**src/rtl/pipeline_stall_ctrl.sv**
```systemverilog
// rtl/pipeline_stall_ctrl.sv - pipeline sequencer: register enables, bubbles/flushes, PC redirect, halt drain
// Combines load-use stalls, ID redirects, multi-cycle memory waits and halt into per-stage controls.
module pipeline_stall_ctrl #(
  parameter int MEM_LAT = 2,
  parameter int CNT_W   = 16
) (
  input  logic             clk,
  input  logic             rst_n,
  input  logic             stall_req,
  input  logic             redirect,
  input  logic             mem_access,
  input  logic             halt_req,
  input  logic             cnt_clr,
  output logic             pc_en,
  output logic             ifid_en,
  output logic             idex_en,
  output logic             exmem_en,
  output logic             memwb_en,
  output logic             ifid_flush,
  output logic             idex_flush,
  output logic             pc_sel,
  output logic             halted,
  output logic [CNT_W-1:0] stall_cnt,
  output logic [CNT_W-1:0] flush_cnt
);

  localparam int WW = (MEM_LAT > 1) ? $clog2(MEM_LAT) : 1;
  localparam logic [WW-1:0] WAIT_INIT = WW'((MEM_LAT > 0) ? MEM_LAT - 1 : 0);

  typedef enum logic [1:0] {S_RUN, S_MEM_WAIT, S_DRAIN, S_HALTED} state_t;

  state_t          state_q, state_d;
  logic [WW-1:0]   wait_q, wait_d;
  logic [1:0]      drain_q, drain_d;
  logic            in_drain_q, in_drain_d;
  logic [CNT_W-1:0] stall_cnt_q, flush_cnt_q;
  logic            mem_hit;
  logic            redir_taken;
  logic            stall_inc;

  assign mem_hit = mem_access && (MEM_LAT > 0);

  always_ff @(posedge clk) begin
    if (!rst_n) begin
      state_q    <= S_RUN;
      wait_q     <= '0;
      drain_q    <= '0;
      in_drain_q <= 1'b0;
    end else begin
      state_q    <= state_d;
      wait_q     <= wait_d;
      drain_q    <= drain_d;
      in_drain_q <= in_drain_d;
    end
  end

  always_comb begin
    state_d    = state_q;
    wait_d     = wait_q;
    drain_d    = drain_q;
    in_drain_d = in_drain_q;
    case (state_q)
      S_RUN: begin
        if (mem_hit) begin
          state_d    = S_MEM_WAIT;
          wait_d     = WAIT_INIT;
          in_drain_d = 1'b0;
        end else if (halt_req) begin
          state_d = S_DRAIN;
          drain_d = 2'd2;
        end
      end
      S_MEM_WAIT: begin
        if (wait_q != '0) begin
          wait_d = wait_q - 1'b1;
        end else if (in_drain_q) begin
          // completion of a freeze taken during drain also counts as one drain step
          in_drain_d = 1'b0;
          drain_d    = drain_q - 2'd1;
          state_d    = (drain_q == 2'd1) ? S_HALTED : S_DRAIN;
        end else begin
          state_d = S_RUN;
        end
      end
      S_DRAIN: begin
        if (mem_hit) begin
          state_d    = S_MEM_WAIT;
          wait_d     = WAIT_INIT;
          in_drain_d = 1'b1;
        end else begin
          drain_d = drain_q - 2'd1;
          state_d = (drain_q == 2'd1) ? S_HALTED : S_DRAIN;
        end
      end
      default: state_d = S_HALTED;
    endcase
  end

  // stall and drain cycles share one output pattern: hold PC and IF/ID, bubble into ID/EX
  always_comb begin
    pc_en       = 1'b0;
    ifid_en     = 1'b0;
    idex_en     = 1'b0;
    exmem_en    = 1'b0;
    memwb_en    = 1'b0;
    ifid_flush  = 1'b0;
    idex_flush  = 1'b0;
    pc_sel      = 1'b0;
    halted      = 1'b0;
    redir_taken = 1'b0;
    if (!rst_n) begin
      ifid_flush = 1'b1;
      idex_flush = 1'b1;
    end else begin
      case (state_q)
        S_RUN: begin
          if (mem_hit) begin
            pc_en = 1'b0;
          end else if (halt_req || stall_req) begin
            idex_en    = 1'b1;
            exmem_en   = 1'b1;
            memwb_en   = 1'b1;
            idex_flush = 1'b1;
          end else begin
            {pc_en, ifid_en, idex_en, exmem_en, memwb_en} = 5'b11111;
            if (redirect) begin
              pc_sel      = 1'b1;
              ifid_flush  = 1'b1;
              redir_taken = 1'b1;
            end
          end
        end
        S_MEM_WAIT: begin
          if (wait_q == '0) begin
            if (in_drain_q) begin
              idex_en    = 1'b1;
              exmem_en   = 1'b1;
              memwb_en   = 1'b1;
              idex_flush = 1'b1;
            end else begin
              {pc_en, ifid_en, idex_en, exmem_en, memwb_en} = 5'b11111;
            end
          end
        end
        S_DRAIN: begin
          if (!mem_hit) begin
            idex_en    = 1'b1;
            exmem_en   = 1'b1;
            memwb_en   = 1'b1;
            idex_flush = 1'b1;
          end
        end
        default: halted = 1'b1;
      endcase
    end
  end

  assign stall_inc = rst_n && (state_q != S_HALTED) && !pc_en;

  always_ff @(posedge clk) begin
    if (!rst_n || cnt_clr) begin
      stall_cnt_q <= '0;
      flush_cnt_q <= '0;
    end else begin
      if (stall_inc && !(&stall_cnt_q)) stall_cnt_q <= stall_cnt_q + 1'b1;
      if (redir_taken && !(&flush_cnt_q)) flush_cnt_q <= flush_cnt_q + 1'b1;
    end
  end

  assign stall_cnt = stall_cnt_q;
  assign flush_cnt = flush_cnt_q;

endmodule

```
**config.mk**
```make
export PLATFORM = ihp-sg13g2
export DESIGN_NAME = pipeline_stall_ctrl
export DESIGN_NICKNAME = d
export VERILOG_FILES = /design/src/rtl/pipeline_stall_ctrl.sv
export SDC_FILE = /design/constraint.sdc
export NUM_CORES = 1
export LEC_CHECK = 0
export BUFFER_PORTS_ARGS = -buffer_cell sg13g2_buf_4
export CORE_MARGIN = 35
export CORE_UTILIZATION = 45
export DETAILED_ROUTE_END_ITERATION = 8
export HOLD_SLACK_MARGIN = 0.06
export PLACE_DENSITY_LB_ADDON = 0.08
export SKIP_CTS_REPAIR_TIMING = 1
export SYNTH_ARGS = -nofsm -noshare
export SYNTH_HDL_FRONTEND = slang
export SYNTH_SLANG_ARGS = --single-unit
```
**constraint.sdc**
```tcl
create_clock -name clk -period 1.5 [get_ports clk]
set_input_delay 0.075 -clock clk [delete_from_list [all_inputs] [get_ports clk]]
set_output_delay 0.075 -clock clk [all_outputs]
set_load 0.02 [all_outputs]
```
---- Yosys cells after proc, flatten, opt, wreduce, memory -nomap -nowiden ----
Cells that the tools add are included.
word-level totals
  register bits after elaboration ......... 38
  output and inout bits ................... 41
  word-level logic and storage cells ...... 86
cells by class
  muxes and demuxes ....................... 42
  equality and inequality tests ........... 13
  reductions and logical operators ........ 21
  $add $sub $neg .......................... 4
operators by type and width
  kind                                                 count
  adder 16 x 1 -> 16 bit, second input constant        2
  AND reduction 16 bit                                 2
  two-way mux 1 bit                                    26
  two-way mux 2 bit                                    9
  != test 2 bit, second input constant                 8
  case mux 2 bit (3 select lines)                      2
  case mux 1 bit (2 select lines)                      3
  case mux 1 bit (3 select lines)                      2
  AND reduction 6 bit                                  1
  equality test 2 x 1 -> 1 bit, second input constant  2
  logical AND 1 bit                                    4
  zero test 1 bit                                      4
  AND reduction 2 bit                                  2
  AND reduction 4 bit                                  1
  != test 3 bit, second input constant                 1
  nonzero test 3 bit                                   1
  OR reduction 3 bit                                   1
  equality test 2 bit, second input constant           1
  zero test 2 bit                                      1
  logical OR 1 bit                                     2
  != test 2 x 1 -> 1 bit, second input constant        1
  nonzero test 2 bit                                   1
  OR reduction 2 bit                                   1
  subtractor 2 x 1 -> 2 bit, second input constant     1
  subtractor 1 bit, second input constant              1

---- Logic depth before layout (Yosys ltp) ----
Gate-level depths: netlist of the first run.
  depth after elaboration ................. 8
  depth in mapped cells ................... 8
  mapped depth without buffers ............ 6

---- Worst setup path before layout of the first run ----
No wires, ideal clock.
  path kind ............................... reg-to-reg
  start point ............................. reg stall_cnt_q[2] (netlist: stall_cnt[2])
  end point ............................... reg stall_cnt_q[11] (netlist: stall_cnt[11])
  slack ................................... 0.212 ns
  required time ........................... 1.378 ns
  cell stages (with the launch flop) ...... 7
  path buffers ............................ 1
  arrival time ............................ 1.166 ns
  path through ............................ dfrbpq_1 -> and4_2 -> and4_2 -> and3_1 -> buf_8 -> and3_1 -> mux2_1
on the way
  longest elaborated chain between the ends .. 3
  elaborated cells between the ends (all ways) .. 4
  those cells by class .................... add/sub (1); reduce/logical (3)
RTL lines
  item                                                            RTL line  RTL
  from (decl)                                                     36        logic [CNT_W-1:0] stall_cnt_q, flush_cnt_q;
  from (signal assigned)                                          165       if (stall_inc && !(&stall_cnt_q)) stall_cnt_q <= stall_cnt_q + 1'b1;
  branches (longest 3 deep; another with adder 16 x 1 -> 16 bit)  -
Several ways; the timed one is not identified.
A chain may end at the register's enable or synchronous reset.

---- Worst setup path after layout of the first run ----
  start point ............................. in mem_access
  end point ............................... reg flush_cnt_q[4] (netlist: flush_cnt[4])
on the way
  longest elaborated chain between the ends .. 4
RTL lines
  item                  RTL line  RTL
  from (decl)           11        input logic mem_access,
  two-way mux 1 bit     117       if (mem_hit) begin
  two-way mux 1 bit     115       case (state_q)
  two-way mux 1 bit     111       if (!rst_n) begin
  logical AND 1 bit     166       if (redir_taken && !(&flush_cnt_q)) flush_cnt_q <= flush_cnt_q + 1'b1;
  to (signal assigned)  166
  to (decl)             36
No other way between the ends.

==> impl_results.md, run 1 <==
* IO buf count at 47
* Num CTS Buffers at 9
* Slew headroom at 0.8763
* Core area at 8491 µm²
* #FFs+latches synth at 38
* Register area at 1862 µm²
* Vias in the first global route at 1941
* DR iter-0 viols at 82
* Clock-pin slew on the worst setup and hold paths at 40 ps
* Tmin final at 1365 ps
* Critical Path RT at 1590 ps
* Synth top area cells: dfrbpq_1 47%, a21oi_1 5.3%, mux2_1 5.0%
* Area of the multi-input gates at 1918 µm²
* CTS tree: done
* CP arrival at 1450 ps
* Share of cells above drive strength 1 at 0.1826
* Post-synthesis sequential area ratio at 0.4689
* Most frequent cell after synthesis: dfrbpq_1
* Nets at 352
* Average wire per standard cell at 23.80 µm
* Vias per std cell at 5.577
* Die Y-Extent at 163.9 µm
* Top Ports at 48
* P_leak at 233.3 nW
* Slew @ Worst Pin at 310.3 ps
* DIE WIDTH at 163.9 µm
* Fillers at 490
* Gpl congestion at 0.5218
* Starting Density at 0.4675
* Top cells by count, synth: 38 x dfrbpq_1, 23 x a21oi_1, 21 x nor2_1
* RSZ-0062 raised after global routing: no
* Area delta synth->final at 27.74%
* Post-synth top area cell: dfrbpq_1
* Pwr/cell area at 392.6 nW/µm²
* H-tree depth at 3
* Peak Freq at 732.5 MHz
* Kind of critical path: in -> reg
* Post-Synthesis Cells at 247
* Yosys cell types at 30
* Sum Neg Setup Slack at 0 ps
* Maximum number of pins on one net before global-route repair at 9
* Max FO, Critical Path at 8
* Clock sink total at 38
* TAP cells at 0
* Gr usage total at 0.04244
* Max clock buf depth at 2
* YS warnings at 1
* GRT overflow at 0
* Final setup skew at 5.164 ps
* Clock Latency Late Sink at 220 ps
* Hold Violations, Final at 0
* ANT nets after route at 0
* Final setup violation count at 0
* Period utilisation layout at 0.9101
* Hold WC Path Type: in -> reg
* Mapped Area at 3970 µm²
* Crit end category: register
* Via Count at 1924
* Initial antenna violation count at 0
* Number of max-cap violations at 0
* CP Launch Type: input port
* Post-Route WL at 8211 µm
* First-pass GRT wire length at 12640 µm
* Layout Utilization at 0.5972
* Pre-antenna DRT Iters at 4
* Synth top area share at 0.4689
* Final Max Slew Viols at 0
* Ant diodes at 0
* Mean Syn Cell Area at 16.07 µm²
* Worst IR drop on VDD at 2889 µV
* Max-fanout violation count at 0
* FP Rows at 24
* Primary FF master, synth: dfrbpq_1
* Root Buffer: buf_4
* Post-route DRC at 0
* Status: completed
* DIE AREA at 26870 µm²
* DP HPWL at 6548 µm
power by group:
group          switching [mW]  internal [mW]  total, mW
clock                   0.231          0.224      0.455
sequential             0.0127           1.39       1.40
combinational          0.0806         0.0561      0.137
total                   0.324           1.67       1.99
final cells by class:
class                      instances  share of cell area
inverter                          10             0.01145
clock inverter                     2            0.002147
timing repair buffer              63              0.1610
tie                               38             0.05438
clock buffer                       9             0.02576
sequential                        38              0.3671
multi-input combinational        185              0.3782
cell usage in the layout (no fill, tap or decap), types with 10 or more instances in the layout:
master	n
dfrbpq_1	38
nor2_1	21
inv_1	10
nand3_1	18
buf_4	56
mux2_1	11
a21oi_1	23
and2_1	20
o21ai_1	11
nand2_1	14
buf_1	14
nor3_1	10
tiehi	38
flip-flops by register name, indices dropped and copies added (netlist names):
register	count
flush_cnt	16
stall_cnt	16
drain_q	2
state_q	2
in_drain_q	1
wait_q	1
critical path, cell delays in order:
cell and delay (ps):
dlygate4sd3_1 360, buf_4 90, nor2_1 150, nand3_1 240
inv_2 140, buf_1 120, nand3_1 100, nor2b_1 100
nor3_1 80
cells by family (layout without fill, tap and decap cells):
family / count (synthesis) / in the layout / share of synthesized area
AOI/OAI and AO/OA: 37 / 37 / 0.08867
xor gates and xnor gates: 8 / 8 / 0.02925
other: 1 / 38 / 0.001828
DFF: 38 / 38 / 0.4689
and+or+nand+nor: 129 / 129 / 0.3149
muxes: 11 / 11 / 0.05027
buffers and inverters: 23 / 84 / 0.04616
through the flow:
step                hold slack, ps  setup slack, ps  power, mW  cell area (µm²)  cells
floorplan                    155.8            212.2      1.501             4238    284
global placement             259.1            178.3      1.547             4897    332
detailed placement           257.3            174.7      1.549             4897    332
CTS                          15.63            158.8      2.006             5039    343
global route                 187.6            36.75      2.066             5071    345
finish                       184.9            134.9      1.991             5071    345
layer usage:
layer   wire length, µm  vias to the layer above  global-route usage  part of all wire
Metal2             4468                      836              0.1088              0.54
Metal5                0                        -                   0                 0
Metal1                -                     1056                   -                 -
Metal4              170                        0                   0             0.021
Metal3             3572                       32             0.06563              0.44
final timing paths:
check                                   from  cells past startpoint  slack (ps)       endpoint
worst max-delay path              mem_access                      9         130   flush_cnt[4]
worst min-delay path                halt_req                      3         180     state_q[1]
worst max register to register  stall_cnt[0]                      5         150  stall_cnt[11]
worst min register to register  stall_cnt[6]                      2         310   stall_cnt[6]
(Power assumes the default switching activity.)
==> run 2: changes to the inputs <==
- CORE_ASPECT_RATIO: not set -> 0.6
- CORE_UTILIZATION: 45 -> 56
- SLEW_MARGIN: not set -> 30
==> impl_results.md, run 2 (synthesized netlist as in run 1, its figures left out) <==
* Status: completed
* DIE WIDTH at 178.7 µm (+9.0%)
* Gr usage total at 0.04635 (+0.003916)
* Fillers at 289 (-41%)
* Kind of critical path: in -> reg
* CP max stage cell: dlygate4sd3_1
* Average wire per standard cell at 23.86 µm (+0.27%)
* Sum Neg Setup Slack at 0 ps (unchanged)
* Ant diodes at 0 (unchanged)
* Top delay family on crit path: buffers and inverters
* CP Launch Point: mem_access
* WHS Endpoint: flush_cnt[14]
* Crit Reg-Reg Endpoint: stall_cnt[11]
* Worst IR drop on VDD at 6270 µV (+120%)
* Post-Route WL at 8209 µm (about the same)
* H-tree depth at 3 (unchanged)
* Pwr/cell area at 392.4 nW/µm² (about the same)
* Layout Utilization at 0.7738 (+0.1766)
* Commonest non-fill, non-tap cell in the layout: buf_4
* WP buf/inv at 5 (+1)
* Max FO, Critical Path at 8 (unchanged)
* Max-fanout violation count at 0 (unchanged)
* Hold WC Path Type: in -> reg
* TAP cells at 0 (unchanged)
* Die Y-Extent at 135.2 µm (-18%)
* Crit end category: register
* Share of cells above drive strength 1 at 0.1890 (+0.006345)
* DP HPWL at 6690 µm (+2.2%)
* RSZ-0062 raised after global routing: no
* Final setup violation count at 0 (unchanged)
* Via Count at 1984 (+3.1%)
* Internal reg-to-reg setup slack at 130 ps (-20 ps)
* Power Total at 1.992 mW (about the same)
* Worst hold margin at 146.3 ps (-38.58 ps)
* Nets at 351 (-0.28%)
* Critical Path RT at 1590 ps (about the same)
* Clock Latency Late Sink at 220 ps (about the same)
* Max stage delay on crit path at 360 ps (about the same)
* CTS tree: done
* Root Buffer: buf_4
* Vias per std cell at 5.767 (+3.4%)
* Number of max-cap violations at 0 (unchanged)
* ANT nets after route at 0 (unchanged)
* Clock-pin slew on the worst setup and hold paths at 40 ps (about the same)
* Core area at 6561 µm² (-23%)
* Dpl cell area at 4886 µm² (-0.22%)
* Period utilisation layout at 0.9512 (+0.04108)
* Hold Path Depth at 3 (unchanged)
* FP Rows at 16 (-33%)
* Tmin final at 1427 ps (+61.61 ps)
* Slew headroom at 0.8508 (-0.02543)
* Maximum number of pins on one net before global-route repair at 9 (unchanged)
* Reg2reg path depth at 5 (unchanged)
* Design area at 5077 µm² (+0.11%)
* Num CTS Buffers at 9 (unchanged)
* Max clock buf depth at 2 (unchanged)
* Post-route DRC at 0 (unchanged)
* Worst r2r src: stall_cnt[0]
* Pre-antenna DRT Iters at 4 (unchanged)
* Final setup skew at 5.592 ps (+0.4279 ps)
* CP arrival at 1520 ps (+70 ps)
* Peak Freq at 700.9 MHz (-4.3%)
* Starting Density at 0.6051 (+0.1376)
* Clock sink total at 38 (unchanged)
* Final Max Slew Viols at 0 (unchanged)
* Initial antenna violation count at 0 (unchanged)
* Area delta synth->final at 27.88%
* Gpl congestion at 0.5178 (-0.77%)
* First-pass GRT wire length at 12410 µm (-1.8%)
* Vias in the first global route at 1965 (+1.2%)
* DIE AREA at 24160 µm² (-10%)
* Critical path cell sequence: dlygate4sd3_1 -> buf_4 -> nor2_1 -> nand3_1 -> buf_1 -> inv_2 -> buf_1 -> nand3_1 -> nor2b_1 -> nor3_1
* DR iter-0 viols at 129 (+57%)
* Most frequent cells in the layout: 56 x buf_4, 38 x dfrbpq_1, 38 x tiehi
* GRT overflow at 0 (unchanged)
* IO buf count at 47 (unchanged)
* CP Launch Type: input port
* HP Start: cnt_clr
* Slew @ Worst Pin at 374.0 ps (+63.77 ps)
* Hold Violations, Final at 0 (unchanged)
* P_leak at 123.7 nW (-47%)
* Top Ports at 48 (unchanged)
[run 2: worst max path at each step]
stage | endpoint | slack [ps] | cells past startpoint
finish | flush_cnt[4] | 70 | 10
global route | flush_cnt[4] | 20 | 10
CTS | stall_cnt[11] | 130 | 5
detailed placement | stall_cnt[11] | 150 | 5
global placement | stall_cnt[10] | 170 | 5
floorplan | stall_cnt[11] | 210 | 6
[run 2: layer usage]
layer,vias to the layer above,global-route usage,routed length (µm)
Metal5,-,0,40
Metal3,42,0.08365,4008
Metal4,8,0,140
Metal2,878,0.1037,4020
Metal1,1056,-,-
[run 2: layout make-up]
cell class / count / area (µm²) / share of cell area
multi-input cells: 185 / 1918 / 0.3778
clock inverters: 2 / 10.89 / 0.002144
clock buffers: 9 / 130.6 / 0.02573
repair buffers: 62 / 821.9 / 0.1619
flip-flops and latches: 38 / 1862 / 0.3667
tie cells: 38 / 275.8 / 0.05432
inverters: 10 / 58.06 / 0.01144
[run 2: worst reg2reg max path: cells and delay by family (launching register included)]
family | cells | stage delay, ps
flops | 1 | 240
mux | 1 | 160
simple gates | 4 | 860
[run 2: power breakdown]
group	internal [mW]	total (mW)	switching, mW
clock network	0.224	0.453	0.229
logic	0.0584	0.141	0.0829
registers	1.39	1.40	0.0112
total	1.67	1.99	0.323
[run 2: stage by stage]
stage,setup WS [ps],instances
2_1_floorplan,212.2,284
3_3_place_gp,167.6,330
4_1_cts,133.2,341
3_5_place_dp,145.4,330
6_report,73.26,344
5_1_grt,17.00,344
==> run 3: changes to the inputs <==
- CORE_UTILIZATION: 56 -> 45
==> impl_results.md, run 3 (synthesized netlist as in run 1, its figures left out) <==
* Status: completed
* Root Buffer: buf_4
* Dpl ws at 156.5 ps (+11.14 ps)
* Critical Path RT at 1610 ps (+20 ps)
* Worst IR drop on VDD at 3882 µV (-38%)
* Period utilisation layout at 0.9072 (-0.04395)
* Hold WC Path Type: in -> reg
* Slew @ Worst Pin at 341.4 ps (-32.66 ps)
* DIE AREA at 27300 µm² (+13%)
* Gr usage total at 0.04161 (-0.004745)
* Kind of critical path: in -> reg
* Hold Violations, Final at 0 (unchanged)
* Final Max Slew Viols at 0 (unchanged)
* Design area at 5089 µm² (+0.25%)
* Num CTS Buffers at 9 (unchanged)
* Final setup violation count at 0 (unchanged)
* Max clock buf depth at 2 (unchanged)
* CTS tree: done
* Clock Latency Late Sink at 230 ps (about the same)
* Pwr/cell area at 392.3 nW/µm² (about the same)
* Maximum number of pins on one net before global-route repair at 9 (unchanged)
* Clock-pin slew on the worst setup and hold paths at 40 ps (about the same)
* Hold Path Depth at 3 (unchanged)
* Max FO, Critical Path at 7 (-1)
* Commonest non-fill, non-tap cell in the layout: buf_4
* Share of cells above drive strength 1 at 0.1942 (+0.005249)
* DP HPWL at 6940 µm (+3.7%)
* Final setup skew at 5.712 ps (+0.1206 ps)
* Reg2reg path depth at 5 (unchanged)
* Top Ports at 48 (unchanged)
* DR iter-0 viols at 83 (-36%)
* Slew headroom at 0.8639 (+0.01303)
* Initial antenna violation count at 0 (unchanged)
* Number of max-cap violations at 0 (unchanged)
* FP Rows at 18 (+2)
* GRT overflow at 0 (unchanged)
* Nets at 352 (+0.28%)
* Pre-antenna DRT Iters at 4 (unchanged)
* Dpl cell area at 4915 µm² (+0.59%)
* Clock sink total at 38 (unchanged)
* Average wire per standard cell at 24.49 µm (+2.6%)
* Vias in the first global route at 1994 (+1.5%)
* Sum Neg Setup Slack at 0 ps (unchanged)
* Max-fanout violation count at 0 (unchanged)
* Tmin final at 1361 ps (-65.92 ps)
* Most frequent cells in the layout: 58 x buf_4, 38 x dfrbpq_1, 38 x tiehi
* Via Count at 1935 (-2.5%)
* Post-Route WL at 8450 µm (+2.9%)
* Vias per std cell at 5.609 (-2.8%)
* Post-route DRC at 0 (unchanged)
* Worst setup margin at 139.2 ps (+65.92 ps)
* TAP cells at 0 (unchanged)
* ANT nets after route at 0 (unchanged)
* CP Launch Type: input port
* Core area at 8230 µm² (+25%)
* Peak Freq at 734.9 MHz (+4.8%)
* RSZ-0062 raised after global routing: no
* P_leak at 223.6 nW (+81%)
* Starting Density at 0.4824 (-0.1227)
* Area delta synth->final at 28.20%
* Die Y-Extent at 142.8 µm (+5.6%)
* Ant diodes at 0 (unchanged)
* First-pass GRT wire length at 12610 µm (+1.6%)
* H-tree depth at 3 (unchanged)
* IO buf count at 47 (unchanged)
* CP arrival at 1470 ps (-50 ps)
* Gpl congestion at 0.4908 (-5.2%)
* DIE WIDTH at 191.3 µm (+7.0%)
* Crit end category: register
## run 3: cell types whose count changed in the layout (fill, tap and decap cells not counted)
cell / before / now
dlygate4sd3_1: 3 / 2
buf_4: 56 / 58
## run 3: path summary, 6_finish.rpt
| path | from | endpoint | slack [ps] |
|---|---|---|---|
| max | mem_access | flush_cnt[14] | 140 |
| min | cnt_clr | flush_cnt[0] | 130 |
| max reg2reg | stall_cnt[2] | stall_cnt[11] | 150 |
| min reg2reg | stall_cnt[6] | stall_cnt[6] | 320 |
## run 3: layout make-up
cell class | instances | area, µm²
Fill cell | 430 | 3141
Multi-Input combinational cell | 185 | 1918
Tie cell | 38 | 275.8
Inverter | 10 | 58.06
Clock inverter | 2 | 10.89
Timing Repair Buffer | 63 | 834.6
Clock buffer | 9 | 130.6
Sequential cell | 38 | 1862
## run 3: per-layer routing
metal / routed length [µm] / up-vias / GRT usage
Metal3: 4224 / 24 / 0.07739
Metal2: 4150 / 851 / 0.09022
Metal5: 0 / - / 0
Metal1: - / 1060 / -
Metal4: 75 / 0 / 0
## run 3: power by group
part / switching, mW / internal, mW
logic: 0.0820 / 0.0590
clock network: 0.233 / 0.224
registers: 0.0126 / 1.39
## run 3: metrics by stage
stage                     std cells  hold WS, ps  utilization  power, mW
after floorplan                 284        155.8            -      1.501
after global placement          332        254.7       0.5972      1.551
after detailed placement        332        260.3       0.5972      1.554
after CTS                       343        13.55       0.6144      2.011
after global routing            345        125.3       0.6184      2.062
final                           345        130.8       0.6184      1.997
## run 3: critical path, stage by stage
cell           delay, ps
dlygate4sd3_1        360
buf_4                 90
nor2_1               110
nand3_1              100
buf_1                180
inv_2                 90
buf_1                130
nand3_1              100
mux2_1               160
and2_1                80
